<file path="config.mk">
export PLATFORM = asap7
export DESIGN_NAME = ft_alu_seq
export DESIGN_NICKNAME = d
export VERILOG_FILES = /design/src/rtl/ft_alu_seq.sv
export SDC_FILE = /design/constraint.sdc
export NUM_CORES = 1
export LEC_CHECK = 0
export ABC_AREA = 1
export BUFFER_PORTS_ARGS = -buffer_cell BUFx2_ASAP7_75t_R
export CORE_MARGIN = 2
export CORE_UTILIZATION = 48
export CORNER = TC
export DETAILED_ROUTE_END_ITERATION = 12
export PLACE_DENSITY = 0.86
export SLEW_MARGIN = 20
export SYNTH_ARGS = -nofsm -noshare
export SYNTH_HDL_FRONTEND = slang
export SYNTH_SLANG_ARGS = --single-unit
</file>
<file path="constraint.sdc">
# times in ps, capacitances in fF
create_clock -name clk -period 210 [get_ports clk]
set_input_delay 42 -clock clk [delete_from_list [all_inputs] [get_ports clk]]
set_output_delay 42 -clock clk [all_outputs]
set_load 10 [all_outputs]
</file>
<file path="src/rtl/ft_alu_seq.sv">
// Fault-tolerant ALU sequencer: drives a duplicated external ALU,
// cross-checks both channels and retries on disagreement.
module ft_alu_seq #(
  parameter int MAX_RETRY = 2,
  parameter int CNT_W     = 8
) (
  input  logic             clk,
  input  logic             rst,
  input  logic             req_valid,
  output logic             req_ready,
  input  logic [2:0]       req_a,
  input  logic [2:0]       req_b,
  input  logic [1:0]       req_op,
  output logic             rsp_valid,
  input  logic             rsp_ready,
  output logic [2:0]       rsp_sum,
  output logic             rsp_carry,
  output logic             rsp_err,
  output logic [1:0]       rsp_retries,
  output logic [2:0]       alu_a,
  output logic [2:0]       alu_b,
  output logic             alu_par,
  output logic [2:0]       alu_c,
  input  logic [2:0]       alu_x,
  input  logic             alu_xc,
  input  logic [1:0]       alu_xe,
  input  logic [2:0]       alu_y,
  input  logic             alu_yc,
  input  logic [1:0]       alu_ye,
  output logic [CNT_W-1:0] err_count,
  output logic             fault
);

  typedef enum logic [1:0] {
    S_IDLE = 2'd0,
    S_EVAL = 2'd1,
    S_RESP = 2'd2
  } state_t;

  localparam logic [1:0] RETRY_MAX = 2'(MAX_RETRY);

  state_t r_state;
  state_t w_next;

  logic             r_ready;
  logic             r_valid;
  logic [2:0]       r_sum;
  logic             r_carry;
  logic             r_err;
  logic [1:0]       r_retries;
  logic [2:0]       r_alu_a;
  logic [2:0]       r_alu_b;
  logic             r_alu_par;
  logic [2:0]       r_alu_c;
  logic [CNT_W-1:0] r_err_count;
  logic             r_fault;

  logic       w_hs;
  logic       w_legal;
  logic       w_pass;
  logic       w_can_retry;
  logic       w_load;
  logic       w_ill;
  logic       w_eval;
  logic       w_fail;
  logic       w_exhaust;
  logic [2:0] w_onehot;

  assign w_hs        = req_valid & r_ready;
  assign w_legal     = (req_op != 2'b11);
  assign w_can_retry = (r_retries < RETRY_MAX);

  // Both channels must report healthy and agree on carry and result.
  assign w_pass = (alu_xe == 2'b10) &&
                  (alu_ye == 2'b10) &&
                  ({alu_xc, alu_x} == {alu_yc, alu_y});

  always_comb begin
    w_onehot = 3'b000;
    unique case (req_op)
      2'b00:   w_onehot = 3'b001;
      2'b01:   w_onehot = 3'b010;
      2'b10:   w_onehot = 3'b100;
      default: w_onehot = 3'b000;
    endcase
  end

  always_ff @(posedge clk) begin
    if (rst) begin
      r_state <= S_IDLE;
    end else begin
      r_state <= w_next;
    end
  end

  always_comb begin
    w_next = r_state;
    unique case (r_state)
      S_IDLE: begin
        if (w_hs) begin
          w_next = w_legal ? S_EVAL : S_RESP;
        end
      end
      S_EVAL: begin
        if (w_pass || !w_can_retry) begin
          w_next = S_RESP;
        end
      end
      S_RESP: begin
        if (rsp_ready) begin
          w_next = S_IDLE;
        end
      end
      default: w_next = S_IDLE;
    endcase
  end

  always_comb begin
    w_load    = 1'b0;
    w_ill     = 1'b0;
    w_eval    = 1'b0;
    w_fail    = 1'b0;
    w_exhaust = 1'b0;
    unique case (r_state)
      S_IDLE: begin
        w_load = w_hs & w_legal;
        w_ill  = w_hs & ~w_legal;
      end
      S_EVAL: begin
        w_eval    = 1'b1;
        w_fail    = ~w_pass;
        w_exhaust = ~w_pass & ~w_can_retry;
      end
      default: begin
        w_load = 1'b0;
      end
    endcase
  end

  always_ff @(posedge clk) begin
    if (rst) begin
      r_ready     <= 1'b0;
      r_valid     <= 1'b0;
      r_sum       <= 3'b000;
      r_carry     <= 1'b0;
      r_err       <= 1'b0;
      r_retries   <= 2'b00;
      r_alu_a     <= 3'b000;
      r_alu_b     <= 3'b000;
      r_alu_par   <= 1'b0;
      r_alu_c     <= 3'b000;
      r_err_count <= '0;
      r_fault     <= 1'b0;
    end else begin
      r_ready <= (w_next == S_IDLE);
      r_valid <= (w_next == S_RESP);
      if (w_load) begin
        r_alu_a   <= req_a;
        r_alu_b   <= req_b;
        r_alu_par <= ~(^req_a ^ ^req_b);
        r_alu_c   <= w_onehot;
        r_retries <= 2'b00;
      end
      if (w_ill) begin
        r_sum     <= 3'b000;
        r_carry   <= 1'b0;
        r_err     <= 1'b1;
        r_retries <= 2'b00;
      end
      if (w_eval && w_pass) begin
        r_sum   <= alu_x;
        r_carry <= alu_xc;
        r_err   <= 1'b0;
        r_alu_c <= 3'b000;
      end
      if (w_fail) begin
        if (r_err_count != {CNT_W{1'b1}}) begin
          r_err_count <= r_err_count + 1'b1;
        end
        if (w_can_retry) begin
          r_retries <= r_retries + 2'd1;
        end
      end
      // Out of retries: report the X channel but flag it untrusted.
      if (w_exhaust) begin
        r_sum   <= alu_x;
        r_carry <= alu_xc;
        r_err   <= 1'b1;
        r_fault <= 1'b1;
        r_alu_c <= 3'b000;
      end
    end
  end

  assign req_ready   = r_ready;
  assign rsp_valid   = r_valid;
  assign rsp_sum     = r_sum;
  assign rsp_carry   = r_carry;
  assign rsp_err     = r_err;
  assign rsp_retries = r_retries;
  assign alu_a       = r_alu_a;
  assign alu_b       = r_alu_b;
  assign alu_par     = r_alu_par;
  assign alu_c       = r_alu_c;
  assign err_count   = r_err_count;
  assign fault       = r_fault;

endmodule

</file>
<file path="asap7_excerpts/config.mk">
# Excerpt of asap7/config.mk
# A value set with ?= is a default, which the design's own settings replace.
export DONT_USE_CELLS          = *x1p*_ASAP7* *xp*_ASAP7*
export DONT_USE_CELLS          += SDF* ICG*
export MIN_ROUTING_LAYER       ?= M2
export MIN_CLK_ROUTING_LAYER   ?= M4
export MAX_ROUTING_LAYER       ?= M7
</file>
<file path="asap7_excerpts/tech.lef">
# Excerpt of asap7/lef/asap7_tech_1x_201209.lef
LAYER M1
  TYPE ROUTING ;
  DIRECTION VERTICAL ;
  PITCH 0.036 ;
  WIDTH 0.018 ;
END M1
LAYER M2
  TYPE ROUTING ;
  DIRECTION HORIZONTAL ;
  WIDTH 0.018 ;
  PITCH 0.045 0.036 ;
END M2
LAYER M3
  TYPE ROUTING ;
  DIRECTION VERTICAL ;
  PITCH 0.036 ;
  WIDTH 0.018 ;
END M3
LAYER M4
  TYPE ROUTING ;
  DIRECTION HORIZONTAL ;
  PITCH 0.048 ;
  WIDTH 0.024 ;
END M4
LAYER M5
  TYPE ROUTING ;
  DIRECTION VERTICAL ;
  PITCH 0.048 ;
  WIDTH 0.024 ;
END M5
LAYER M6
  TYPE ROUTING ;
  DIRECTION HORIZONTAL ;
  PITCH 0.064 ;
  WIDTH 0.032 ;
END M6
LAYER M7
  TYPE ROUTING ;
  DIRECTION VERTICAL ;
  PITCH 0.064 ;
  WIDTH 0.032 ;
  TYPE ROUTING ;
  DIRECTION VERTICAL ;
END M7
# Excerpt of asap7/lef/asap7sc7p5t_28_R_1x_220121a.lef
SITE asap7sc7p5t
  CLASS CORE ;
  SIZE 0.054 BY 0.270 ;
END asap7sc7p5t
</file>
<file path="asap7_excerpts/setRC.tcl">
# Excerpt of asap7/setRC.tcl
# Resistance in kohm and capacitance in fF, per um of wire. Final timing uses extracted values instead.
set_layer_rc -layer M2 -resistance 4.62311E-02 -capacitance 1.84542E-01
set_layer_rc -layer M3 -resistance 3.63251E-02 -capacitance 1.53955E-01
set_layer_rc -layer M4 -resistance 2.03083E-02 -capacitance 1.89434E-01
set_layer_rc -layer M5 -resistance 1.93005E-02 -capacitance 1.71593E-01
set_layer_rc -layer M6 -resistance 1.18619E-02 -capacitance 1.76146E-01
set_layer_rc -layer M7 -resistance 1.25311E-02 -capacitance 1.47030E-01
set_wire_rc -signal -resistance 3.23151E-02 -capacitance 1.73323E-01
set_wire_rc -clock -resistance 5.13971E-02 -capacitance 1.44549E-01
</file>
<file path="asap7_excerpts/cells.lib">
/* Excerpt of the cell library that the flow read, with its values unchanged. It holds, for a
   selection of cell families, the type with the most instances after synthesis. It also covers part
   of the worst setup path after layout. Delay tables are given for some arcs of that path, cut to
   the rows and columns near its slews and loads. The other tables are samples, cut to their first
   index points. All files have the units and conditions of the first. Everything else is left out.
   */
/* asap7/lib/NLDM/asap7sc7p5t_AO_RVT_TT_nldm_211120.lib.gz */
library (asap7sc7p5t_AO_RVT_TT_nldm_211120) {
  delay_model : table_lookup;
  capacitive_load_unit (1,ff);
  leakage_power_unit : "1pW";
  time_unit : "1ps";
  voltage_unit : "1V";
  nom_temperature : 25;
  nom_voltage : 0.7;
  operating_conditions (PVT_0P7V_25C) {
    process : 1;
    temperature : 25;
    voltage : 0.7;
  }
  lu_table_template (delay_template_7x7_x1) {
    variable_1 : input_net_transition;
    variable_2 : total_output_net_capacitance;
  }
  cell (AOI21x1_ASAP7_75t_R) {
    area : 0.11664;
    pin (Y) {
      direction : output;
      function : "(!A1 * !B) + (!A2 * !B)";
      max_capacitance : 23.04;
      timing () {
        related_pin : "A2";
        timing_sense : negative_unate;
        timing_type : combinational;
        cell_fall (delay_template_7x7_x1) {
          index_1 ("20, 40");
          index_2 ("0.36, 0.72");
          values ( \
            "9.68339, 10.9649", \
            "12.2613, 13.8808" \
          );
        }
      }
    }
    pin (A1) {
      direction : input;
      capacitance : 1.11252;
    }
    pin (A2) {
      direction : input;
      capacitance : 0.963289;
    }
    pin (B) {
      direction : input;
      capacitance : 1.13437;
    }
  }
}
/* asap7/lib/NLDM/asap7sc7p5t_INVBUF_RVT_TT_nldm_220122.lib.gz */
library (asap7sc7p5t_INVBUF_RVT_TT_nldm_211120) {
  lu_table_template (delay_template_7x7_x1) {
    variable_1 : input_net_transition;
    variable_2 : total_output_net_capacitance;
  }
  cell (BUFx3_ASAP7_75t_R) {
    area : 0.08748;
    pin (Y) {
      direction : output;
      function : "A";
      max_capacitance : 92.16;
      timing () {
        related_pin : "A";
        timing_sense : positive_unate;
        timing_type : combinational;
        cell_fall (delay_template_7x7_x1) {
          index_1 ("20, 40");
          index_2 ("2.88, 5.76");
          values ( \
            "24.2364, 27.9728", \
            "30.5576, 34.4179" \
          );
        }
      }
    }
    pin (A) {
      direction : input;
      capacitance : 0.62959;
    }
  }
  cell (INVx1_ASAP7_75t_R) {
    area : 0.04374;
    leakage_power () {
      value : 51.1588;
    }
    pin (Y) {
      direction : output;
      function : "!A";
      max_capacitance : 46.08;
    }
    pin (A) {
      direction : input;
      capacitance : 0.619928;
    }
  }
  cell (INVx2_ASAP7_75t_R) {
    area : 0.05832;
    pin (Y) {
      direction : output;
      function : "!A";
      max_capacitance : 92.16;
      timing () {
        related_pin : "A";
        timing_sense : negative_unate;
        timing_type : combinational;
        cell_fall (delay_template_7x7_x1) {
          index_1 ("20, 40");
          index_2 ("1.44, 2.88");
          values ( \
            "9.59509, 12.9774", \
            "12.5998, 17.2747" \
          );
        }
      }
    }
    pin (A) {
      direction : input;
      capacitance : 1.19281;
    }
  }
}
/* asap7/lib/NLDM/asap7sc7p5t_SEQ_RVT_TT_nldm_220123.lib */
library (asap7sc7p5t_SEQ_RVT_TT_nldm_220123) {
  lu_table_template (delay_template_7x7) {
    variable_1 : input_net_transition;
    variable_2 : total_output_net_capacitance;
  }
  power_lut_template (passive_power_template_7x1) {
    variable_1 : input_transition_time;
  }
  cell (DFFHQNx1_ASAP7_75t_R) {
    area : 0.2916;
    leakage_power () {
      value : 229.737;
    }
    pin (QN) {
      direction : output;
      function : "IQN";
      max_capacitance : 46.08;
      timing () {
        related_pin : "CLK";
        timing_sense : non_unate;
        timing_type : rising_edge;
        cell_fall (delay_template_7x7) {
          index_1 ("20, 40");
          index_2 ("1.44, 2.88");
          values ( \
            "55.6394, 63.9543", \
            "61.2689, 69.5821" \
          );
        }
      }
    }
    pin (CLK) {
      direction : input;
      capacitance : 0.474736;
      internal_power () {
        when : "(!D * !QN)";
        fall_power (passive_power_template_7x1) {
          index_1 ("5, 10");
          values ( \
            "0.573837, 0.570405" \
          );
        }
      }
    }
    pin (D) {
      direction : input;
      capacitance : 0.558822;
    }
    ff (IQN,IQNN) {
      clocked_on : "CLK";
      next_state : "!D";
    }
  }
}
/* asap7/lib/NLDM/asap7sc7p5t_SIMPLE_RVT_TT_nldm_211120.lib.gz */
library (asap7sc7p5t_SIMPLE_RVT_TT_nldm_211120) {
  lu_table_template (delay_template_7x7_x1) {
    variable_1 : input_net_transition;
    variable_2 : total_output_net_capacitance;
  }
  cell (AND4x2_ASAP7_75t_R) {
    area : 0.11664;
    pin (Y) {
      direction : output;
      function : "(A * B * C * D)";
      max_capacitance : 92.16;
      timing () {
        related_pin : "A";
        timing_sense : positive_unate;
        timing_type : combinational;
        cell_rise (delay_template_7x7_x1) {
          index_1 ("10, 20");
          index_2 ("1.44, 2.88, 5.76, 11.52");
          values ( \
            "33.7858, 38.5448, 46.2172, 59.23", \
            "36.3414, 41.0881, 48.7521, 61.7787" \
          );
        }
      }
    }
    pin (A) {
      direction : input;
      capacitance : 0.594102;
    }
    pin (B) {
      direction : input;
      capacitance : 0.551155;
    }
    pin (C) {
      direction : input;
      capacitance : 0.548683;
    }
    pin (D) {
      direction : input;
      capacitance : 0.565816;
    }
  }
  cell (NAND2x1_ASAP7_75t_R) {
    area : 0.08748;
    leakage_power () {
      value : 91.2355;
    }
    pin (Y) {
      direction : output;
      function : "(!A) + (!B)";
      max_capacitance : 46.08;
    }
    pin (A) {
      direction : input;
      capacitance : 0.990183;
    }
    pin (B) {
      direction : input;
      capacitance : 0.990331;
    }
  }
  cell (NAND3x1_ASAP7_75t_R) {
    area : 0.16038;
    pin (Y) {
      direction : output;
      function : "(!A) + (!B) + (!C)";
      max_capacitance : 46.08;
      timing () {
        related_pin : "A";
        timing_sense : negative_unate;
        timing_type : combinational;
        cell_rise (delay_template_7x7_x1) {
          index_1 ("5, 10, 20");
          index_2 ("0.72, 1.44, 2.88");
          values ( \
            "9.71966, 12.912, 18.8652", \
            "11.3583, 14.5689, 20.5383", \
            "14.7133, 18.0417, 23.9237" \
          );
        }
      }
    }
    pin (A) {
      direction : input;
      capacitance : 1.29358;
    }
    pin (B) {
      direction : input;
      capacitance : 1.26033;
    }
    pin (C) {
      direction : input;
      capacitance : 1.208;
    }
  }
  cell (NOR2x1_ASAP7_75t_R) {
    area : 0.08748;
    leakage_power () {
      value : 82.0628;
    }
    pin (Y) {
      direction : output;
      function : "(!A * !B)";
      max_capacitance : 46.08;
    }
    pin (A) {
      direction : input;
      capacitance : 1.00136;
    }
    pin (B) {
      direction : input;
      capacitance : 1.01718;
    }
  }
  cell (OR3x1_ASAP7_75t_R) {
    area : 0.08748;
    pin (Y) {
      direction : output;
      function : "(A) + (B) + (C)";
      max_capacitance : 46.08;
      timing () {
        related_pin : "A";
        timing_sense : positive_unate;
        timing_type : combinational;
        cell_fall (delay_template_7x7_x1) {
          index_1 ("10, 20, 40");
          index_2 ("1.44, 2.88, 5.76");
          values ( \
            "30.3813, 36.3023, 46.604", \
            "33.2429, 39.1567, 49.4658", \
            "38.7962, 44.7739, 55.0552" \
          );
        }
      }
    }
    pin (A) {
      direction : input;
      capacitance : 0.591509;
    }
    pin (B) {
      direction : input;
      capacitance : 0.553062;
    }
    pin (C) {
      direction : input;
      capacitance : 0.553348;
    }
  }
}
</file>
-- The excerpt's cells in the synthesized netlist
- cells by type (cell ; count ; area (um^2)):
    INVx1 ; 36 ; 1.575
    DFFHQNx1 ; 29 ; 8.456
    NAND2x1 ; 20 ; 1.750
    NOR2x1 ; 19 ; 1.662
    AOI21x1 ; 17 ; 1.983
    NAND3x1 ; 9 ; 1.443
    BUFx3 ; 3 ; 0.262
    OR3x1 ; 2 ; 0.175
    INVx2 ; 1 ; 0.058
    types not in the excerpt (13) ; 57 ; 6.969
    all cells ; 193 ; 24.334

-- Worst setup path after layout, arc by arc
Extracted parasitics: loads include the wires, and delays are computed at the effective capacitance, not at the whole load.
- path kind: flip-flop to flip-flop
- launch clock arrival: 49.6 ps
- arc by arc (cell ; arc ; transitions ; wire delay to the input (ps) ; slew at the input (ps) ; fanout ; output load (fF) ; arc delay (ps)):
    DFFHQNx1 ; CLK to QN ; rise to fall ; 0.0 ; 27.1 ; 1 ; 1.79 ; 59.6
    INVx3 ; A to Y ; fall to rise ; 0.1 ; 27.9 ; 2 ; 1.26 ; 10.6
    AND4x2 ; A to Y ; rise to rise ; 0.1 ; 11.3 ; 4 ; 3.99 ; 41.7
    INVx2 ; A to Y ; rise to fall ; 0.4 ; 29.0 ; 2 ; 1.59 ; 11.3
    OR3x1 ; A to Y ; fall to fall ; 0.2 ; 12.3 ; 3 ; 3.01 ; 37.3
    BUFx3 ; A to Y ; fall to fall ; 0.3 ; 27.9 ; 4 ; 5.46 ; 30.0
    NAND3x1 ; A to Y ; fall to rise ; 0.2 ; 17.6 ; 1 ; 1.30 ; 16.5
    AOI21x1 ; A2 to Y ; rise to fall ; 0.1 ; 24.0 ; 1 ; 0.69 ; 11.4
- arrival time: 269.4 ps
- required time: 254.4 ps
- setup slack: -15.0 ps

==> impl_metrics.toml <==
[outcome]
status = "finished with violations"
violations = "setup timing"

[setup_path]
path_max_fanout = 4
crit_type = "reg2reg"
critPathMaxStageDelay_ps = 60
timing.critical_path.required_ps = 254
start_kind = "register"
crit_slowest_cell = "DFFHQNx1_ASAP7_75t_R"
cell_chain_of_the_critical_path = "INVx3 -> AND4x2 -> INVx2 -> OR3x1 -> BUFx3 -> NAND3x1 -> AOI21x1"
timing.critical_path.arrival_ps = 269
endpoint_kind = "register"

[logic_synthesis]
syn-cell-area_um2 = 24.3
synthDominantCellAreaShare = 0.348
area_contributors_post_synth = "DFFHQNx1_ASAP7_75t_R, AOI21x1_ASAP7_75t_R, XOR2x2_ASAP7_75t_R"
synth.most_common_cell = "INVx1_ASAP7_75t_R"
syn_nets = 217
netlist-cell-type-count = 22
post_synthesis_register_bit_count = 29
synth_commonest_cells = "INVx1_ASAP7_75t_R, DFFHQNx1_ASAP7_75t_R, NAND2x1_ASAP7_75t_R"
synth_top_cell_by_area = "DFFHQNx1_ASAP7_75t_R"
synthArstFlopShare = 0
synth-seq-area-share = 0.348
synth_flop_cell = "DFFHQNx1_ASAP7_75t_R"
synthesis.instances = 193
yosys_warnings = 1
synth_area_per_inst_um2 = 0.126

[sta]
finalMaxSlewViolations = 0
final_min_period_over_clock_period = 1.07
final_period_minus_worst_setup_slack_ps = 225
finalHoldViolCount = 0
skew_ps = 3.86
max_clock_freq_ghz = 4.44
rsz0062_at_grt = "yes"
timing_worst_slew_pin_value_ps = 67.3
finalWorstSetupSlack_ps = -15.0
setup_violations = 30
max_transition_margin = 0.790

[cts]
clk_transition_reported_paths_ps = 27
h_tree_depth = 2
cts_tree = "done"
ctsRootBufferMaster = "BUFx2_ASAP7_75t_R"
cts_sinks = 29
clk_latency_ps = 50
ctsHoldBuffers = 0
clk_path_buf_depth = 2
inserted_clock_buffers = 5

[floorplanning]
floorplan.die.height_um = 11.1
num_rows = 25
initial_utilization = 0.514
floorplan.core_area_um2 = 47.4
die_x_um = 11.1
design.portCount = 52
die_area_um2 = 124

[global_routing]
largest_net_degree_at_the_start_of_global_routing = 17
track_usage = 0.0567
first_pass_grt_wire_length_um = 898
globalRoutem2Util = 0.105
grt_pass1_vias = 1966
grt-ovfl-total = 0
global_route.peak_usage_layer = "M3"
gr-usage-m3 = 0.112
grtUsagem4 = 0.0347

[finish]
layout.nets = 327
final_util = 0.787
area.growth.synth_to_final_pct = 53.3
fillers = 233
drive_above_1_share = 0.587
diodes = 0
final_cells = 353

[hold_path]
hold_path.class = "in2reg"

[routing]
routed_wl_um = 567
detailroute.via_count = 1961
m4_length_um = 53
remaining_drc_errors = 0
drtAntennaViolNets = 0
detail_route.vias_per_cell = 5.56
wl_m3_um = 276
routedLengthm2_um = 202
initialDrtViolationCount = 25
firstDrtPassIters = 2
route.detailed.wl_per_inst_um = 1.61

[power]
power.static_leakage_nw = 42.8
max_rail_drop_vdd_mv = 2.45
power.density_cell_area_nw_per_um2 = 10500

[job]
max_cap_violations = 0

[place]
post-place-cells = 321
dp_hpwl_um = 426
gp_congestion = 0.518
port_buffers = 51
## final timing paths
| check | end | slack (ps) | cells past startpoint | startpoint |
|---|---|---|---|---|
| min | alu_a[2] | 14 | 2 | req_a[2] |
| max reg2reg | rsp_carry | -15 | 7 | req_ready |
| max | rsp_carry | -15 | 7 | req_ready |
| min reg2reg | fault | 67 | 2 | fault |
## critical path, delay by kind of cell, from the launching register on
family,cells,cell delay (ps)
AND/OR/NAND/NOR,3,95
buffers and inverters,3,52
flip-flops,1,60
AO/OA/AOI/OAI,1,11
## report_power, final
group | switching [mW] | internal (mW)
registers | 0.00307 | 0.173
clock network | 0.0536 | 0.0375
logic | 0.0702 | 0.0559
## registers in the layout, indices dropped and copies added, names as in the netlist
name	flops
rsp_err	1
fault	1
rsp_retries	2
rsp_sum	3
alu_a	3
r_state	2
err_count	8
req_ready	1
alu_c	3
rsp_carry	1
alu_par	1
alu_b	3
## what timing repair did
item                       CTS  global route
setup endpoints to repair   35            42
pin swaps                   19             8
resized for setup           47            13
setup buffers               12            13
## cell type report
| type | instances | area, um2 | share of cell area |
|---|---|---|---|
| clock buffer | 7 | 0.554 | 0.0148 |
| sequential | 29 | 8.46 | 0.227 |
| inverter | 38 | 2.06 | 0.0551 |
| timing repair buffer | 108 | 10.2 | 0.272 |
| multi-input combinational | 121 | 14.6 | 0.392 |
| tap | 50 | 1.46 | 0.0391 |
## metal layers
| layer | part of all wire | vias to the layer above |
|---|---|---|
| M5 | 0.060 | 0 |
| M2 | 0.36 | 1033 |
| M3 | 0.49 | 88 |
| M7 | 0 | - |
| M1 | - | 809 |
| M4 | 0.093 | 31 |
| M6 | 0 | 0 |
## stage by stage
| stage | hold WS, ps | setup WS, ps | setup TNS, ps | cell area, um2 | power (mW) |
|---|---|---|---|---|---|
| global placement | 59.4 | -18.4 | -339 | 32.5 | 0.294 |
| finish | 14.5 | -15.0 | -257 | 37.3 | 0.393 |
| floorplan | 39.4 | -42.1 | -557 | 24.8 | 0.264 |
| detailed placement | 60.9 | -22.1 | -402 | 32.5 | 0.295 |
| global route | 10.3 | -23.7 | -497 | 37.3 | 0.405 |
| CTS | 14.1 | -15.8 | -223 | 35.8 | 0.390 |
## logic make-up (layout without fill, tap and decap cells)
kind of cell / after synthesis / in the layout / synth area share
simple gates: 60 / 60 / 0.252
compound gates: 44 / 44 / 0.199
buf+inv: 43 / 153 / 0.0869
flops: 29 / 29 / 0.348
xor+xnor: 17 / 17 / 0.114
## cells in the final DEF, fill, tap and decap left out, types with 8 or more instances in the layout
master	instances
NAND2x1_ASAP7_75t_R	15
NOR2x1_ASAP7_75t_R	15
BUFx2_ASAP7_75t_R	41
BUFx3_ASAP7_75t_R	55
INVx3_ASAP7_75t_R	8
NAND3x1_ASAP7_75t_R	8
OA21x2_ASAP7_75t_R	18
DFFHQNx1_ASAP7_75t_R	29
XOR2x2_ASAP7_75t_R	12
INVx2_ASAP7_75t_R	8
AOI21x1_ASAP7_75t_R	17
INVx1_ASAP7_75t_R	21
BUFx6f_ASAP7_75t_R	9
Note: power is estimated with default switching activity, not from simulation.
